`config.mk`:
```
export PLATFORM = asap7
export DESIGN_NAME = bitstream_loader_flat
export DESIGN_NICKNAME = d
export VERILOG_FILES = /design/src/rtl/bitstream_loader_if.sv /design/src/rtl/bitstream_loader.sv /design/src/flat_wrapper.sv
export SDC_FILE = /design/constraint.sdc
export NUM_CORES = 1
export LEC_CHECK = 0
export BUFFER_PORTS_ARGS = -buffer_cell BUFx2_ASAP7_75t_R
export CAP_MARGIN = 20
export CORE_MARGIN = 1.2
export CORE_UTILIZATION = 35
export CORNER = WC
export CTS_CLUSTER_SIZE = 16
export DETAILED_ROUTE_END_ITERATION = 10
export PLACE_DENSITY_LB_ADDON = 0.1
export SYNTH_ARGS = -nofsm -noshare
export SYNTH_HDL_FRONTEND = slang
export SYNTH_SLANG_ARGS = --single-unit
export TNS_END_PERCENT = 100
```
`constraint.sdc`:
```
# times in ps, capacitances in fF
create_clock -name clk -period 1750 [get_ports clk]
set_clock_uncertainty 15 [all_clocks]
set_input_delay 87.5 -clock clk [delete_from_list [all_inputs] [get_ports clk]]
set_output_delay 87.5 -clock clk [all_outputs]
set_load 0.5 [all_outputs]
```
`src/rtl/bitstream_loader_if.sv`:
```
`default_nettype none
// +--------------------------------------------------------------------------+
// | Interface : bitstream_loader_if                                          |
// | Purpose   : Bundles the command, host word stream, readback stream and   |
// |             both scan-chain pin groups of bitstream_loader.              |
// | Modports  : slave  - the loader (drives in_ready, readback, status and   |
// |                      scan outputs; samples commands, words, returns)     |
// |             master - host/fabric side, directions reversed               |
// | Revision  : 1.0 - initial release                                        |
// +--------------------------------------------------------------------------+
interface bitstream_loader_if #(
  parameter int DATA_WIDTH = 8,
  parameter int LEN_WIDTH  = 16
);
  logic                  start;
  logic                  chain_sel;
  logic [LEN_WIDTH-1:0]  num_bits;
  logic [DATA_WIDTH-1:0] in_data;
  logic                  in_valid;
  logic                  in_ready;
  logic [DATA_WIDTH-1:0] out_data;
  logic                  out_valid;
  logic                  busy;
  logic                  done;
  logic                  scan_clk;
  logic                  clb_scan_data;
  logic                  clb_scan_en;
  logic                  clb_scan_ret;
  logic                  conn_scan_data;
  logic                  conn_scan_en;
  logic                  conn_scan_ret;

  modport master (
    output start, chain_sel, num_bits, in_data, in_valid,
    output clb_scan_ret, conn_scan_ret,
    input  in_ready, out_data, out_valid, busy, done, scan_clk,
    input  clb_scan_data, clb_scan_en, conn_scan_data, conn_scan_en
  );

  modport slave (
    input  start, chain_sel, num_bits, in_data, in_valid,
    input  clb_scan_ret, conn_scan_ret,
    output in_ready, out_data, out_valid, busy, done, scan_clk,
    output clb_scan_data, clb_scan_en, conn_scan_data, conn_scan_en
  );
endinterface
`default_nettype wire

```
`src/rtl/bitstream_loader.sv`:
```
`default_nettype none
// +--------------------------------------------------------------------------+
// | Module    : bitstream_loader                                             |
// | Purpose   : Serialises host configuration words LSB-first onto the CLB   |
// |             or connection scan chain with a clk/2 scan clock, while      |
// |             rebuilding readback words from the chain's return line.      |
// | Ports     : clk  - system clock                                          |
// |             rst  - asynchronous active-high reset                        |
// |             bus  - bitstream_loader_if.slave (command, word stream,      |
// |                    readback stream, status, scan pins)                   |
// | Revision  : 1.0 - initial release                                        |
// +--------------------------------------------------------------------------+
module bitstream_loader #(
  parameter int DATA_WIDTH = 8,
  parameter int LEN_WIDTH  = 16
) (
  input wire clk,
  input wire rst,
  bitstream_loader_if.slave bus
);

  localparam int c_POS_W = (DATA_WIDTH > 1) ? $clog2(DATA_WIDTH) : 1;

  typedef enum logic [2:0] {
    S_IDLE     = 3'd0,
    S_LOAD     = 3'd1,
    S_SHIFT_LO = 3'd2,
    S_SHIFT_HI = 3'd3,
    S_DONE     = 3'd4
  } state_t;

  state_t                r_state, w_state_next;
  logic                  r_sel, w_sel_next;
  logic [LEN_WIDTH-1:0]  r_len, w_len_next;
  logic [LEN_WIDTH-1:0]  r_idx, w_idx_next;
  logic [c_POS_W-1:0]    r_pos, w_pos_next;     // bit position within the current word
  logic [DATA_WIDTH-1:0] r_sr, w_sr_next;
  logic [DATA_WIDTH-1:0] r_rb, w_rb_next;
  logic [DATA_WIDTH-1:0] r_out_data, w_out_data_next;
  logic                  w_out_valid_next;
  logic                  r_out_valid;
  logic                  r_in_ready, r_busy, r_done, r_scan_clk;
  logic                  r_clb_data, r_clb_en, r_conn_data, r_conn_en;
  logic                  w_ret, w_word_last, w_bit_last, w_active, w_data_next;

  assign w_word_last = (r_pos == c_POS_W'(DATA_WIDTH - 1));
  assign w_bit_last  = (r_idx == r_len - LEN_WIDTH'(1));
  assign w_ret       = r_sel ? bus.conn_scan_ret : bus.clb_scan_ret;

  always_comb begin
    w_state_next     = r_state;
    w_sel_next       = r_sel;
    w_len_next       = r_len;
    w_idx_next       = r_idx;
    w_pos_next       = r_pos;
    w_sr_next        = r_sr;
    w_rb_next        = r_rb;
    w_out_data_next  = r_out_data;
    w_out_valid_next = 1'b0;
    case (r_state)
      S_IDLE: begin
        if (bus.start) begin
          w_sel_next   = bus.chain_sel;
          w_len_next   = bus.num_bits;
          w_idx_next   = '0;
          w_pos_next   = '0;
          w_state_next = (bus.num_bits == '0) ? S_DONE : S_LOAD;
        end
      end
      S_LOAD: begin
        // Start every word from zero so a partial final word reads back 0 above its last bit.
        w_rb_next = '0;
        if (bus.in_valid) begin
          w_sr_next    = bus.in_data;
          w_state_next = S_SHIFT_LO;
        end
      end
      S_SHIFT_LO: begin
        // Sampled just before scan_clk rises, so this is the old chain bit at r_idx.
        w_rb_next[r_pos] = w_ret;
        w_state_next     = S_SHIFT_HI;
        if (w_word_last || w_bit_last) begin
          w_out_valid_next = 1'b1;
          w_out_data_next  = w_rb_next;
        end
      end
      S_SHIFT_HI: begin
        w_sr_next  = r_sr >> 1;
        w_idx_next = r_idx + LEN_WIDTH'(1);
        w_pos_next = w_word_last ? '0 : r_pos + c_POS_W'(1);
        if (w_bit_last)       w_state_next = S_DONE;
        else if (w_word_last) w_state_next = S_LOAD;
        else                  w_state_next = S_SHIFT_LO;
      end
      S_DONE:  w_state_next = S_IDLE;
      default: w_state_next = S_IDLE;
    endcase

    // Outputs are registered from the next state so they line up with the state they describe.
    w_active    = (w_state_next == S_LOAD) || (w_state_next == S_SHIFT_LO) ||
                  (w_state_next == S_SHIFT_HI);
    w_data_next = ((w_state_next == S_SHIFT_LO) || (w_state_next == S_SHIFT_HI)) ?
                  w_sr_next[0] : 1'b0;
  end

  always_ff @(posedge clk or posedge rst) begin
    if (rst) begin
      r_state     <= S_IDLE;
      r_sel       <= 1'b0;
      r_len       <= '0;
      r_idx       <= '0;
      r_pos       <= '0;
      r_sr        <= '0;
      r_rb        <= '0;
      r_out_data  <= '0;
      r_out_valid <= 1'b0;
      r_in_ready  <= 1'b0;
      r_busy      <= 1'b0;
      r_done      <= 1'b0;
      r_scan_clk  <= 1'b0;
      r_clb_data  <= 1'b0;
      r_clb_en    <= 1'b0;
      r_conn_data <= 1'b0;
      r_conn_en   <= 1'b0;
    end else begin
      r_state     <= w_state_next;
      r_sel       <= w_sel_next;
      r_len       <= w_len_next;
      r_idx       <= w_idx_next;
      r_pos       <= w_pos_next;
      r_sr        <= w_sr_next;
      r_rb        <= w_rb_next;
      r_out_data  <= w_out_data_next;
      r_out_valid <= w_out_valid_next;
      r_in_ready  <= (w_state_next == S_LOAD);
      r_busy      <= w_active;
      r_done      <= (w_state_next == S_DONE);
      r_scan_clk  <= (w_state_next == S_SHIFT_HI);
      r_clb_en    <= w_active && !w_sel_next;
      r_conn_en   <= w_active && w_sel_next;
      r_clb_data  <= w_data_next && !w_sel_next;
      r_conn_data <= w_data_next && w_sel_next;
    end
  end

  assign bus.in_ready       = r_in_ready;
  assign bus.out_data       = r_out_data;
  assign bus.out_valid      = r_out_valid;
  assign bus.busy           = r_busy;
  assign bus.done           = r_done;
  assign bus.scan_clk       = r_scan_clk;
  assign bus.clb_scan_data  = r_clb_data;
  assign bus.clb_scan_en    = r_clb_en;
  assign bus.conn_scan_data = r_conn_data;
  assign bus.conn_scan_en   = r_conn_en;

endmodule
`default_nettype wire

```
`src/flat_wrapper.sv`:
```
// flat-port wrapper written by rule: the top's interface ports become plain ports
module bitstream_loader_flat 
#(
  parameter int DATA_WIDTH = 8,
  parameter int LEN_WIDTH  = 16
)
  (clk, rst, bus_start, bus_chain_sel, bus_num_bits, bus_in_data, bus_in_valid, bus_clb_scan_ret, bus_conn_scan_ret, bus_in_ready, bus_out_data, bus_out_valid, bus_busy, bus_done, bus_scan_clk, bus_clb_scan_data, bus_clb_scan_en, bus_conn_scan_data, bus_conn_scan_en);
  bitstream_loader_if #(.DATA_WIDTH(DATA_WIDTH), .LEN_WIDTH(LEN_WIDTH)) bus_i ();
  input wire clk;
  input wire rst;
  input wire logic [$bits(bus_i.start)-1:0] bus_start;
  input wire logic [$bits(bus_i.chain_sel)-1:0] bus_chain_sel;
  input wire logic [$bits(bus_i.num_bits)-1:0] bus_num_bits;
  input wire logic [$bits(bus_i.in_data)-1:0] bus_in_data;
  input wire logic [$bits(bus_i.in_valid)-1:0] bus_in_valid;
  input wire logic [$bits(bus_i.clb_scan_ret)-1:0] bus_clb_scan_ret;
  input wire logic [$bits(bus_i.conn_scan_ret)-1:0] bus_conn_scan_ret;
  output wire logic [$bits(bus_i.in_ready)-1:0] bus_in_ready;
  output wire logic [$bits(bus_i.out_data)-1:0] bus_out_data;
  output wire logic [$bits(bus_i.out_valid)-1:0] bus_out_valid;
  output wire logic [$bits(bus_i.busy)-1:0] bus_busy;
  output wire logic [$bits(bus_i.done)-1:0] bus_done;
  output wire logic [$bits(bus_i.scan_clk)-1:0] bus_scan_clk;
  output wire logic [$bits(bus_i.clb_scan_data)-1:0] bus_clb_scan_data;
  output wire logic [$bits(bus_i.clb_scan_en)-1:0] bus_clb_scan_en;
  output wire logic [$bits(bus_i.conn_scan_data)-1:0] bus_conn_scan_data;
  output wire logic [$bits(bus_i.conn_scan_en)-1:0] bus_conn_scan_en;
  assign bus_i.start = bus_start;
  assign bus_i.chain_sel = bus_chain_sel;
  assign bus_i.num_bits = bus_num_bits;
  assign bus_i.in_data = bus_in_data;
  assign bus_i.in_valid = bus_in_valid;
  assign bus_i.clb_scan_ret = bus_clb_scan_ret;
  assign bus_i.conn_scan_ret = bus_conn_scan_ret;
  assign bus_in_ready = bus_i.in_ready;
  assign bus_out_data = bus_i.out_data;
  assign bus_out_valid = bus_i.out_valid;
  assign bus_busy = bus_i.busy;
  assign bus_done = bus_i.done;
  assign bus_scan_clk = bus_i.scan_clk;
  assign bus_clb_scan_data = bus_i.clb_scan_data;
  assign bus_clb_scan_en = bus_i.clb_scan_en;
  assign bus_conn_scan_data = bus_i.conn_scan_data;
  assign bus_conn_scan_en = bus_i.conn_scan_en;
  bitstream_loader #(.DATA_WIDTH(DATA_WIDTH), .LEN_WIDTH(LEN_WIDTH)) u_core (.clk(clk), .rst(rst), .bus(bus_i));
endmodule
```
==> results of run 1 <==
[cells in the final DEF (no fill, tap or decap), types with 11 or more instances in the layout]
cell,n
AND2x2,15
AND3x1,12
AO21x1,30
BUFx2,51
DFFASRHQNx1,72
INVx1,52
NAND2x1,20
NOR2x1,30
OA21x2,30
OAI21x1,17
OR2x2,11
OR3x1,23
TIEHIx1,72
XOR2x2,12
[worst max path at each step]
stage | to | slack (ps) | cells past startpoint
after global routing | u_core.bus.out_data[3] | 1093 | 7
after CTS | u_core.bus.out_data[3] | 1109 | 7
after global placement | u_core.bus.out_data[2] | 1121 | 7
after detailed placement | u_core.bus.out_data[4] | 1115 | 7
final | u_core.bus.out_data[3] | 1111 | 7
after floorplan | u_core.bus.out_data[6] | 1168 | 9
[area by class of cell]
type,instances,share of cell area [%]
clock buffers,11,1.84
clock inverters,4,0.475
inverters,53,3.33
multi-input cells,277,42.0
flip-flops and latches,72,38.7
well taps,96,3.97
tie cells,72,4.46
repair buffers,51,5.27
[per-layer routing]
metal  global-route usage [%]  share of wire, %  wire (um)  vias to the layer above
M3                       11.9                48        577                      130
M5                       2.08               2.8         34                        0
M2                       14.2                43        511                     2422
M7                          0                 0          0                        -
M6                          0                 0          0                        0
M4                       1.84               6.0         72                       28
M1                          -                 -          -                     1620
[synth_stat cells, drive strengths merged (9+ instances only)]
cell type and n:
INV 53, AND3 14, OAI21 17, AO21 30
NAND2 21, AND2 15, XOR2 12, OR2 12
AO32 10, NOR2 30, DFFASRHQN 72, BUF 33
OA21 30, OR3 23, OR4 9
[flip-flops by register name (all words and copies together), names as in the netlist]
register and flops:
u_core.r_idx 16, u_core.r_len 16, u_core.bus.out_data 8, u_core.r_rb 8
u_core.r_sr 8, u_core.r_pos 3, u_core.r_state 3, u_core.bus.busy 1
u_core.bus.clb_scan_data 1, u_core.bus.clb_scan_en 1, u_core.bus.conn_scan_data 1, u_core.bus.conn_scan_en 1
u_core.bus.done 1, u_core.bus.in_ready 1, u_core.bus.out_valid 1, u_core.bus.scan_clk 1
u_core.r_sel 1
[power groups by stage]
stage / Sequential [mW] / Combinational, mW / Clock [mW]
global placement: 0.0662 / 0.0859 / 0
CTS: 0.0654 / 0.0868 / 0.0261
finish: 0.0653 / 0.0860 / 0.0253
floorplan: 0.0636 / 0.0805 / 0
global route: 0.0665 / 0.0916 / 0.0273
detailed placement: 0.0663 / 0.0865 / 0
[logic make-up after synthesis]
kind of cell	count (synthesis)	share of synthesized area (%)
AND/OR/NAND/NOR	142	22.0
AO/OA/AOI/OAI	119	21.7
buffers and inverters	86	7.96
flip-flops	72	44.1
XOR/XNOR	16	4.15
other	1	0.0707
[worst register-to-register path: stages, from the launching register on]
cell,delay (ps)
DFFASRHQNx1,121
AND4x1,114
AND4x2,91
AND4x2,55
OR4x1,35
AND5x2,91
OR2x6,56
AO32x1,36
==> summary.txt, run 1 <==
Clocking
  • Post-CTS setup buffer count: 0
  • TritonCTS clock tree: built
  • Htree depth: 3
  • Post-cts resize count: 0
  • Root Buffer: BUFx4
  • CTS sink count: 72
  • Worst skew pair latency: 92 ps
  • Hold buffer count at cts: 0
  • Num CTS Buffers: 9
  • Clk buf depth: 2
  • Clk slew on worst S/H paths: 35 ps

Setup path
  • Critical path required time: 1800 ps
  • FF-to-FF path depth: 7
  • Crit path max fanout: 10
  • Largest stage delay on the critical path: 121 ps
  • Crit. Startpoint: u_core.r_len[1]
  • Startpoint Class: flop
  • WP buf/inv: 0
  • Crit Path Category: flop to flop
  • Critical Path AT: 689 ps
  • CP cell instances: AND4x1, AND4x2, AND4x2, OR4x1, AND5x2, OR2x6, AO32x1
  • Crit path max-delay family: simple AND/OR/NAND/NOR gates
  • Crit Reg-Reg Endpoint: u_core.bus.out_data[3]
  • CP most frequent cell: AND4x2
  • Crit-path slowest cell: DFFASRHQNx1
  • Critical Path Sink Type: flop
  • Worst reg-to-reg setup slack: 1111 ps
  • R2r startpoint: u_core.r_len[1]

Timing
  • Final TNS setup: 0 ps
  • Fmax: 1560 MHz
  • Final hold violation count: 0
  • Min cycle time layout: roughly 640 ps
  • Final setup margin: 1111 ps
  • Least-Margin Pin Slew: around 270 ps
  • # setup viols final: 0
  • Final period util: between 30 and 40%
  • Unrepaired setup endpoints after global routing: no
  • Relative slew slack: 16.8%
  • Worst hold slack: approximately 7.6 ps
  • Slew Limit Fails: 0

Cells and area
  • Multi-input combinational cell area: 29.6 um^2
  • Share of cells above drive strength 1: 29.1%
  • Non-filler cells, final: 636
  • Antenna cells: 0
  • Fillers: 898
  • Net count, final: ~570
  • Area Growth Syn to Fin: 14.0%
  • Final core occ: 41.2%
  • Fin area: around 71 um^2
  • Seq. cell area: 27.3 um^2

Synthesis
  • Syn avg cell area: around 0.14 um^2
  • Syn Inst Count: 436
  • Area leader, netlist: DFFASRHQNx1
  • Synth top area cells: DFFASRHQNx1, OA21x2, AO21x1, NOR2x1, INVx1
  • Cell variety after synth: 40
  • Cell area after synthesis: approximately 62 um^2
  • Yosys warns: 1
  • Register area share after synthesis: 44.1%
  • Yosys top cell area share: 44.1%
  • Post-synth top flop: DFFASRHQNx1
  • Seq cells post-synth: 72
  • Async S/R FF share, synth: 100%

Place
  • RD Place Congestion: 0.546
  • Placement Setup Slack: 1115 ps
  • Placed Cells: 621
  • Buffers added on ports: 47
  • Post-DP HPWL: ~900 um
  • Placement Cell Area: 68.9 um^2

Routing
  • Final wirelength: 1.19 mm
  • Vias post-DR: ~4,200
  • Residual DRC count: 0
  • DR pass1 iterations: 3
  • Antenna Nets Post-Route: 0
  • Wire per inst: roughly 1.9 um
  • Initial DRC count: 68
  • Drt via density: 6.60

Floorplan
  • Chip Height: 15.7 um
  • # rows: 48
  • Core Box Area: 171 um^2
  • Die width: 15.7 um
  • Total die area: 246 um^2
  • I/O pin total: between 40 and 50
  • Starting density of the core: 36.1%

Hold path
  • Hold EP: u_core.r_len[9]
  • Hold Crit Class: input pin to flop
  • Start point of the worst hold path: bus_num_bits[9]
  • Hold Path Depth: 3

Power
  • Logic pwr share: between 40% and 50%
  • Power Total: 0.177 mW
  • Int Power: 0.105 mW
  • Pwr per Cell Area: 2500 nW/um^2
  • Worst vdd ir: 0.482 mV
  • Power share of the sequential group: 37.0%
  • Switching power: 0.0708 mW
  • Clock power frac: 14.4%
  • Static Leak: 655 nW
  • Switching fraction of total power: between 40% and 50%

Global routing
  • Gr usage total: under 10%
  • First-pass GRT wire length: 1.97 mm
  • GRT overflow: 0
  • Vias in the first global route: 4,091
  • Largest net degree at the start of global routing: 45

Run status
  • Outcome: finished, final reports clean

Run
  • Max-cap violations: 0
Note: power is estimated with default switching activity, not from simulation.
==> run 2, diff against run 1 <==
Clock period 1750 ps to 540 ps, I/O delays scaled along.
==> summary.txt, run 2 (synthesized netlist as in run 1, its figures left out) <==
Power
  • Static Leak: 791 nW (+21%)
  • Worst vdd ir: 1.87 mV (+290%)
  • Pwr per Cell Area: 7810 nW/um^2 (+210%)

Timing
  • Slew Limit Fails: 0 (unchanged)
  • Relative slew slack: 30.3% (+13 points)
  • Least-Margin Pin Slew: 223 ps (-43.2 ps)
  • Unrepaired setup endpoints after global routing: yes
  • Final hold violation count: 0 (unchanged)
  • Final setup margin: -1.61 ps (-1112 ps)
  • Worst hold slack: 6.58 ps (-1.04 ps)
  • Fmax: 1850 MHz (+18%)
  • # setup viols final: 2 (+2)
  • Min cycle time layout: 542 ps (-97.7 ps)
  • Final period util: 100% (+64 points)

Place
  • Buffers added on ports: 47 (unchanged)
  • Post-DP HPWL: 903 um (+2.7%)
  • RD Place Congestion: 0.544 (-0.24%)
  • Placed Cells: 653 (+5.2%)
  • Placement Setup Slack: -0.417 ps (-1115 ps)

Routing
  • Vias post-DR: 4,624 (+10%)
  • DR pass1 iterations: 4 (+1)
  • Top Metal Used: M5
  • Initial DRC count: 98 (+44%)
  • Residual DRC count: 0 (unchanged)
  • Antenna Nets Post-Route: 0 (unchanged)
  • M3 routed WL: 612 um (+6.1%)
  • Final wirelength: 1.25 mm (+4.6%)
  • WL M2: 531 um (+3.9%)
  • Wire per inst: 1.68 um (-11%)
  • M4 WL: 70 um (-2.8%)
  • Drt via density: 6.21 (-6.0%)

Floorplan
  • I/O pin total: 48 (unchanged)
  • Starting density of the core: 36.1% (unchanged)
  • Core Box Area: 171 um^2 (unchanged)
  • Die width: 15.7 um (unchanged)
  • Total die area: 246 um^2 (unchanged)
  • Chip Height: 15.7 um (unchanged)
  • # rows: 48 (unchanged)

Clocking
  • TritonCTS clock tree: built
  • Num CTS Buffers: 9 (unchanged)
  • CTS sink count: 72 (unchanged)
  • Post-cts resize count: 0 (unchanged)
  • Clk slew on worst S/H paths: 39 ps (+3 ps)
  • Htree depth: 3 (unchanged)
  • Clk buf depth: 2 (unchanged)
  • Root Buffer: BUFx4
  • Worst skew pair latency: 95 ps (+2 ps)

Global routing
  • First-pass GRT wire length: 2.10 mm (+6.7%)
  • Vias in the first global route: 4,385 (+7.2%)
  • Gr usage total: 6.55% (+0.41 points)
  • GRT overflow: 0 (unchanged)
  • Largest net degree at the start of global routing: 49 (+8.9%)

Run status
  • Outcome: finished with violations
  • Failing checks: negative setup slack

Cells and area
  • Area Growth Syn to Fin: 27.3%
  • Fillers: 912 (+1.6%)
  • Seq. cell area: 27.3 um^2 (unchanged)
  • Final core occ: 46.0% (+4.8 points)
  • Multi-input combinational cell area: 29.6 um^2 (unchanged)
  • Commonest non-fill, non-tap cells in the layout: BUFx2, DFFASRHQNx1, TIEHIx1, INVx1
  • Share of cells above drive strength 1: 41.0% (+12 points)
  • Antenna cells: 0 (unchanged)
  • Top Registers: u_core.r_idx x16, u_core.r_len x16
  • Non-filler cells, final: 745 (+17%)
  • Net count, final: 675 (+19%)
  • Commonest non-fill, non-tap cell in the layout: BUFx2

Setup path
  • Startpoint Class: flop
  • Crit path max fanout: 7 (-3)
  • Critical Path AT: 593 ps (-96 ps)
  • Critical path required time: 592 ps (-1208 ps)
  • Critical Path Sink Type: flop
  • Crit Path Category: flop to flop

Run
  • Max-cap violations: 0 (unchanged)

Hold path
  • Hold Crit Class: input pin to flop
==> run 2: worst paths after layout <==
| kind | start | to | slack, ps | cells past startpoint |
|---|---|---|---|---|
| hold reg to reg | u_core.r_rb[4] | u_core.r_rb[4] | 68 | 1 |
| setup / recovery | u_core.r_len[8] | u_core.bus.out_data[3] | -2 | 7 |
| hold / removal | bus_clb_scan_ret | u_core.r_rb[0] | 7 | 5 |
| max in group asynchronous | rst | u_core.r_state[1] | 322 | 5 |
| setup reg to reg | u_core.r_len[8] | u_core.bus.out_data[3] | -2 | 7 |
| min in group asynchronous | rst | u_core.bus.clb_scan_data | 20 | 4 |
==> run 2: repair_timing <==
action,in CTS,in global routing
pin swaps,3,5
setup buffers,5,0
hold buffers,71,0
setup endpoints to repair,7,14
endpoints found under the hold margin,78,0
==> run 2: area by class of cell <==
class / instances / share of cell area, %
Clock buffer: 11 / 1.65
Clock inverter: 5 / 0.592
Inverter: 53 / 2.98
Multi-Input combinational cell: 277 / 37.6
Sequential cell: 72 / 34.6
Tap cell: 96 / 3.55
Tie cell: 72 / 4.00
Timing Repair Buffer: 159 / 15.0
==> run 2: report_power, final <==
part / internal (mW) / switching [mW] / total [mW]
Sequential: 0.170 / 0.0306 / 0.201
Combinational: 0.164 / 0.163 / 0.328
Clock: 0.0386 / 0.0485 / 0.0871
==> run 2: per-stage QoR <==
stage	cell area (um^2)	power, mW	setup TNS, ps
after floorplan	65.0	0.466	-303
after global placement	71.5	0.506	0
after detailed placement	71.5	0.508	-0.838
after CTS	78.8	0.620	0
after global routing	78.8	0.647	-93.8
final	78.8	0.616	-2.09
==> run 2: critical path: stages (launching register included) <==
cell	delay, ps
DFFASRHQNx1	112
AND4x2	58
AND4x2	65
AND4x2	55
OR4x1	32
AND5x2	85
OR2x6	52
AO32x1	37
==> run 2: layer usage <==
layer	vias up	track usage, %
M3	170	12.8
M6	0	0
M5	0	2.29
M7	-	0
M2	2588	15.1
M1	1837	-
M4	29	1.77
==> run 3, diff against run 2 <==
Settings changed: REMOVE_ABC_BUFFERS set to 1.
==> summary.txt, run 3 (synthesized netlist as in run 1, its figures left out) <==
Hold path
  • Hold Crit Class: input pin to flop

Cells and area
  • Final core occ: 46.4% (+0.45 points)
  • Area Growth Syn to Fin: 28.5%
  • Antenna cells: 0 (unchanged)
  • Commonest non-fill, non-tap cell in the layout: BUFx2
  • Fillers: 937 (+2.7%)
  • Multi-input combinational cell area: 29.8 um^2 (+0.44%)
  • Seq. cell area: 27.3 um^2 (unchanged)
  • Commonest non-fill, non-tap cells in the layout: BUFx2, DFFASRHQNx1, TIEHIx1, INVx1
  • Share of cells above drive strength 1: 41.9% (+0.93 points)
  • Top Registers: u_core.r_idx x16, u_core.r_len x16
  • Net count, final: 682 (+1.0%)

Setup path
  • CP most frequent cell: AND4x2
  • Crit Path Category: flop to flop
  • Largest stage delay on the critical path: 92 ps (-20 ps)
  • Startpoint Class: flop
  • Worst reg-to-reg setup slack: 2 ps (+3 ps)
  • Critical path required time: 611 ps (+19 ps)
  • Critical Path End: u_core.bus.out_data[3]
  • Critical Path AT: 609 ps (+16 ps)
  • Critical Path Sink Type: flop
  • Crit path max fanout: 7 (unchanged)
  • Crit Reg-Reg Endpoint: u_core.bus.out_data[3]
  • FF-to-FF path depth: 9 (+2)
  • Crit. Startpoint: u_core.r_len[7]
  • CP cell instances: BUFx3, AND4x2, AND4x2, AND4x2, OR4x1, AND5x2, BUFx6f, NAND2x2, AO32x1
  • Crit-path slowest cell: DFFASRHQNx1
  • R2r startpoint: u_core.r_len[7]

Floorplan
  • Total die area: 246 um^2 (unchanged)
  • Starting density of the core: 36.1% (unchanged)
  • # rows: 48 (unchanged)
  • Core Box Area: 171 um^2 (unchanged)
  • Chip Height: 15.7 um (unchanged)
  • Die width: 15.7 um (unchanged)
  • I/O pin total: 48 (unchanged)

Global routing
  • GRT overflow: 0 (unchanged)
  • Largest net degree at the start of global routing: 46 (-6.1%)
  • First-pass GRT wire length: 2.02 mm (-3.9%)
  • Gr usage total: 6.27% (-0.28 points)
  • Vias in the first global route: 4,352 (-0.75%)

Power
  • Static Leak: 814 nW (+2.9%)
  • Worst vdd ir: 2.34 mV (+25%)
  • Pwr per Cell Area: 7700 nW/um^2 (-1.5%)

Clocking
  • Root Buffer: BUFx4
  • Clk buf depth: 2 (unchanged)
  • Num CTS Buffers: 9 (unchanged)
  • Htree depth: 3 (unchanged)
  • TritonCTS clock tree: built
  • Worst skew pair latency: 94 ps (about the same)
  • CTS sink count: 72 (unchanged)
  • Clk slew on worst S/H paths: 37 ps (-2 ps)

Routing
  • Vias post-DR: 4,648 (+0.52%)
  • M3 routed WL: 611 um (-0.16%)
  • Initial DRC count: 76 (-22%)
  • Wire per inst: 1.64 um (-2.0%)
  • Antenna Nets Post-Route: 0 (unchanged)
  • Final wirelength: 1.24 mm (-1.1%)
  • Drt via density: 6.18 (-0.42%)
  • DR pass1 iterations: 3 (-1)
  • Residual DRC count: 0 (unchanged)
  • M4 WL: 71 um (+1.4%)
  • WL M2: 519 um (-2.3%)

Place
  • Post-DP HPWL: 890 um (-1.4%)
  • RD Place Congestion: 0.540 (-0.86%)
  • Placement Setup Slack: -3.28 ps (-2.87 ps)
  • Buffers added on ports: 47 (unchanged)

Timing
  • Final setup margin: 1.74 ps (+3.35 ps)
  • Unrepaired setup endpoints after global routing: yes
  • Min cycle time layout: 538 ps (-3.35 ps)
  • # setup viols final: 0 (-2)
  • Relative slew slack: 33.7% (+3.4 points)
  • Final hold violation count: 0 (unchanged)
  • Fmax: 1860 MHz (+0.62%)
  • Slew Limit Fails: 0 (unchanged)
  • Least-Margin Pin Slew: 212 ps (-11.0 ps)
  • Final period util: 99.7% (-0.62 points)

Run
  • Max-cap violations: 0 (unchanged)

Run status
  • Outcome: finished, final reports clean
## run 3: changes by cell type in the layout (fill, tap and decap cells not counted), sizes merged
cell,before,now
BUF,170,178
INV,58,57
## run 3: routing by layer
layer | GRT usage (%) | vias to the layer above | part of all wire [%]
M7 | 0 | - | 0
M6 | 0 | 0 | 0
M3 | 12.6 | 153 | 49
M5 | 2.03 | 0 | 2.7
M4 | 1.76 | 27 | 5.7
M1 | - | 1851 | -
M2 | 14.1 | 2617 | 42
## run 3: power breakdown
part | total, mW | switching [mW] | internal, mW
registers | 0.201 | 0.0310 | 0.170
clock network | 0.0836 | 0.0462 | 0.0374
logic | 0.328 | 0.162 | 0.165
## run 3: stage by stage
stage	total power [mW]	TNS, ps	hold slack, ps	cell area, um^2	std cells
floorplan	0.443	-626	19.0	62.4	474
global placement	0.508	0	50.5	71.8	656
detailed placement	0.510	-18.7	49.8	71.8	656
CTS	0.614	-0.547	0.0416	78.8	744
global route	0.642	-118	1.54	79.6	752
finish	0.613	0	5.84	79.6	752
## run 3: final cells by class
class	count	area share, %
Sequential cell	72	34.3
Inverter	53	2.95
Timing Repair Buffer	166	15.8
Clock inverter	4	0.421
Clock buffer	12	1.69
Multi-Input combinational cell	277	37.4
Tap cell	96	3.52
Tie cell	72	3.96
## run 3: how the worst min path moves through the flow
| stage | depth (start not counted) | slack (ps) | end | startpoint |
|---|---|---|---|---|
| floorplan | 2 | 19 | u_core.r_len[9] | bus_num_bits[9] |
| CTS | 5 | 0.04 | u_core.r_sel | bus_chain_sel |
| global placement | 2 | 50 | u_core.r_sr[7] | bus_in_data[7] |
| global route | 4 | 2 | u_core.r_sr[5] | bus_in_data[5] |
| detailed placement | 3 | 50 | u_core.r_len[9] | bus_num_bits[9] |
| finish | 4 | 6 | u_core.r_sr[5] | bus_in_data[5] |
## run 3: critical path, delay by kind of cell, from the launching register on
kind,cells,cell delay (ps)
simple gates,6,296
buf+inv,2,71
flops,1,92
compound gates,1,52
## run 3: timing repair
action / CTS / global route
endpoints found under the hold margin: 75 / 5
hold buffers: 65 / 5
setup buffers: 7 / 3
gates resized for setup: 2 / 2
setup endpoints to repair: 7 / 13
pin swaps: 8 / 8
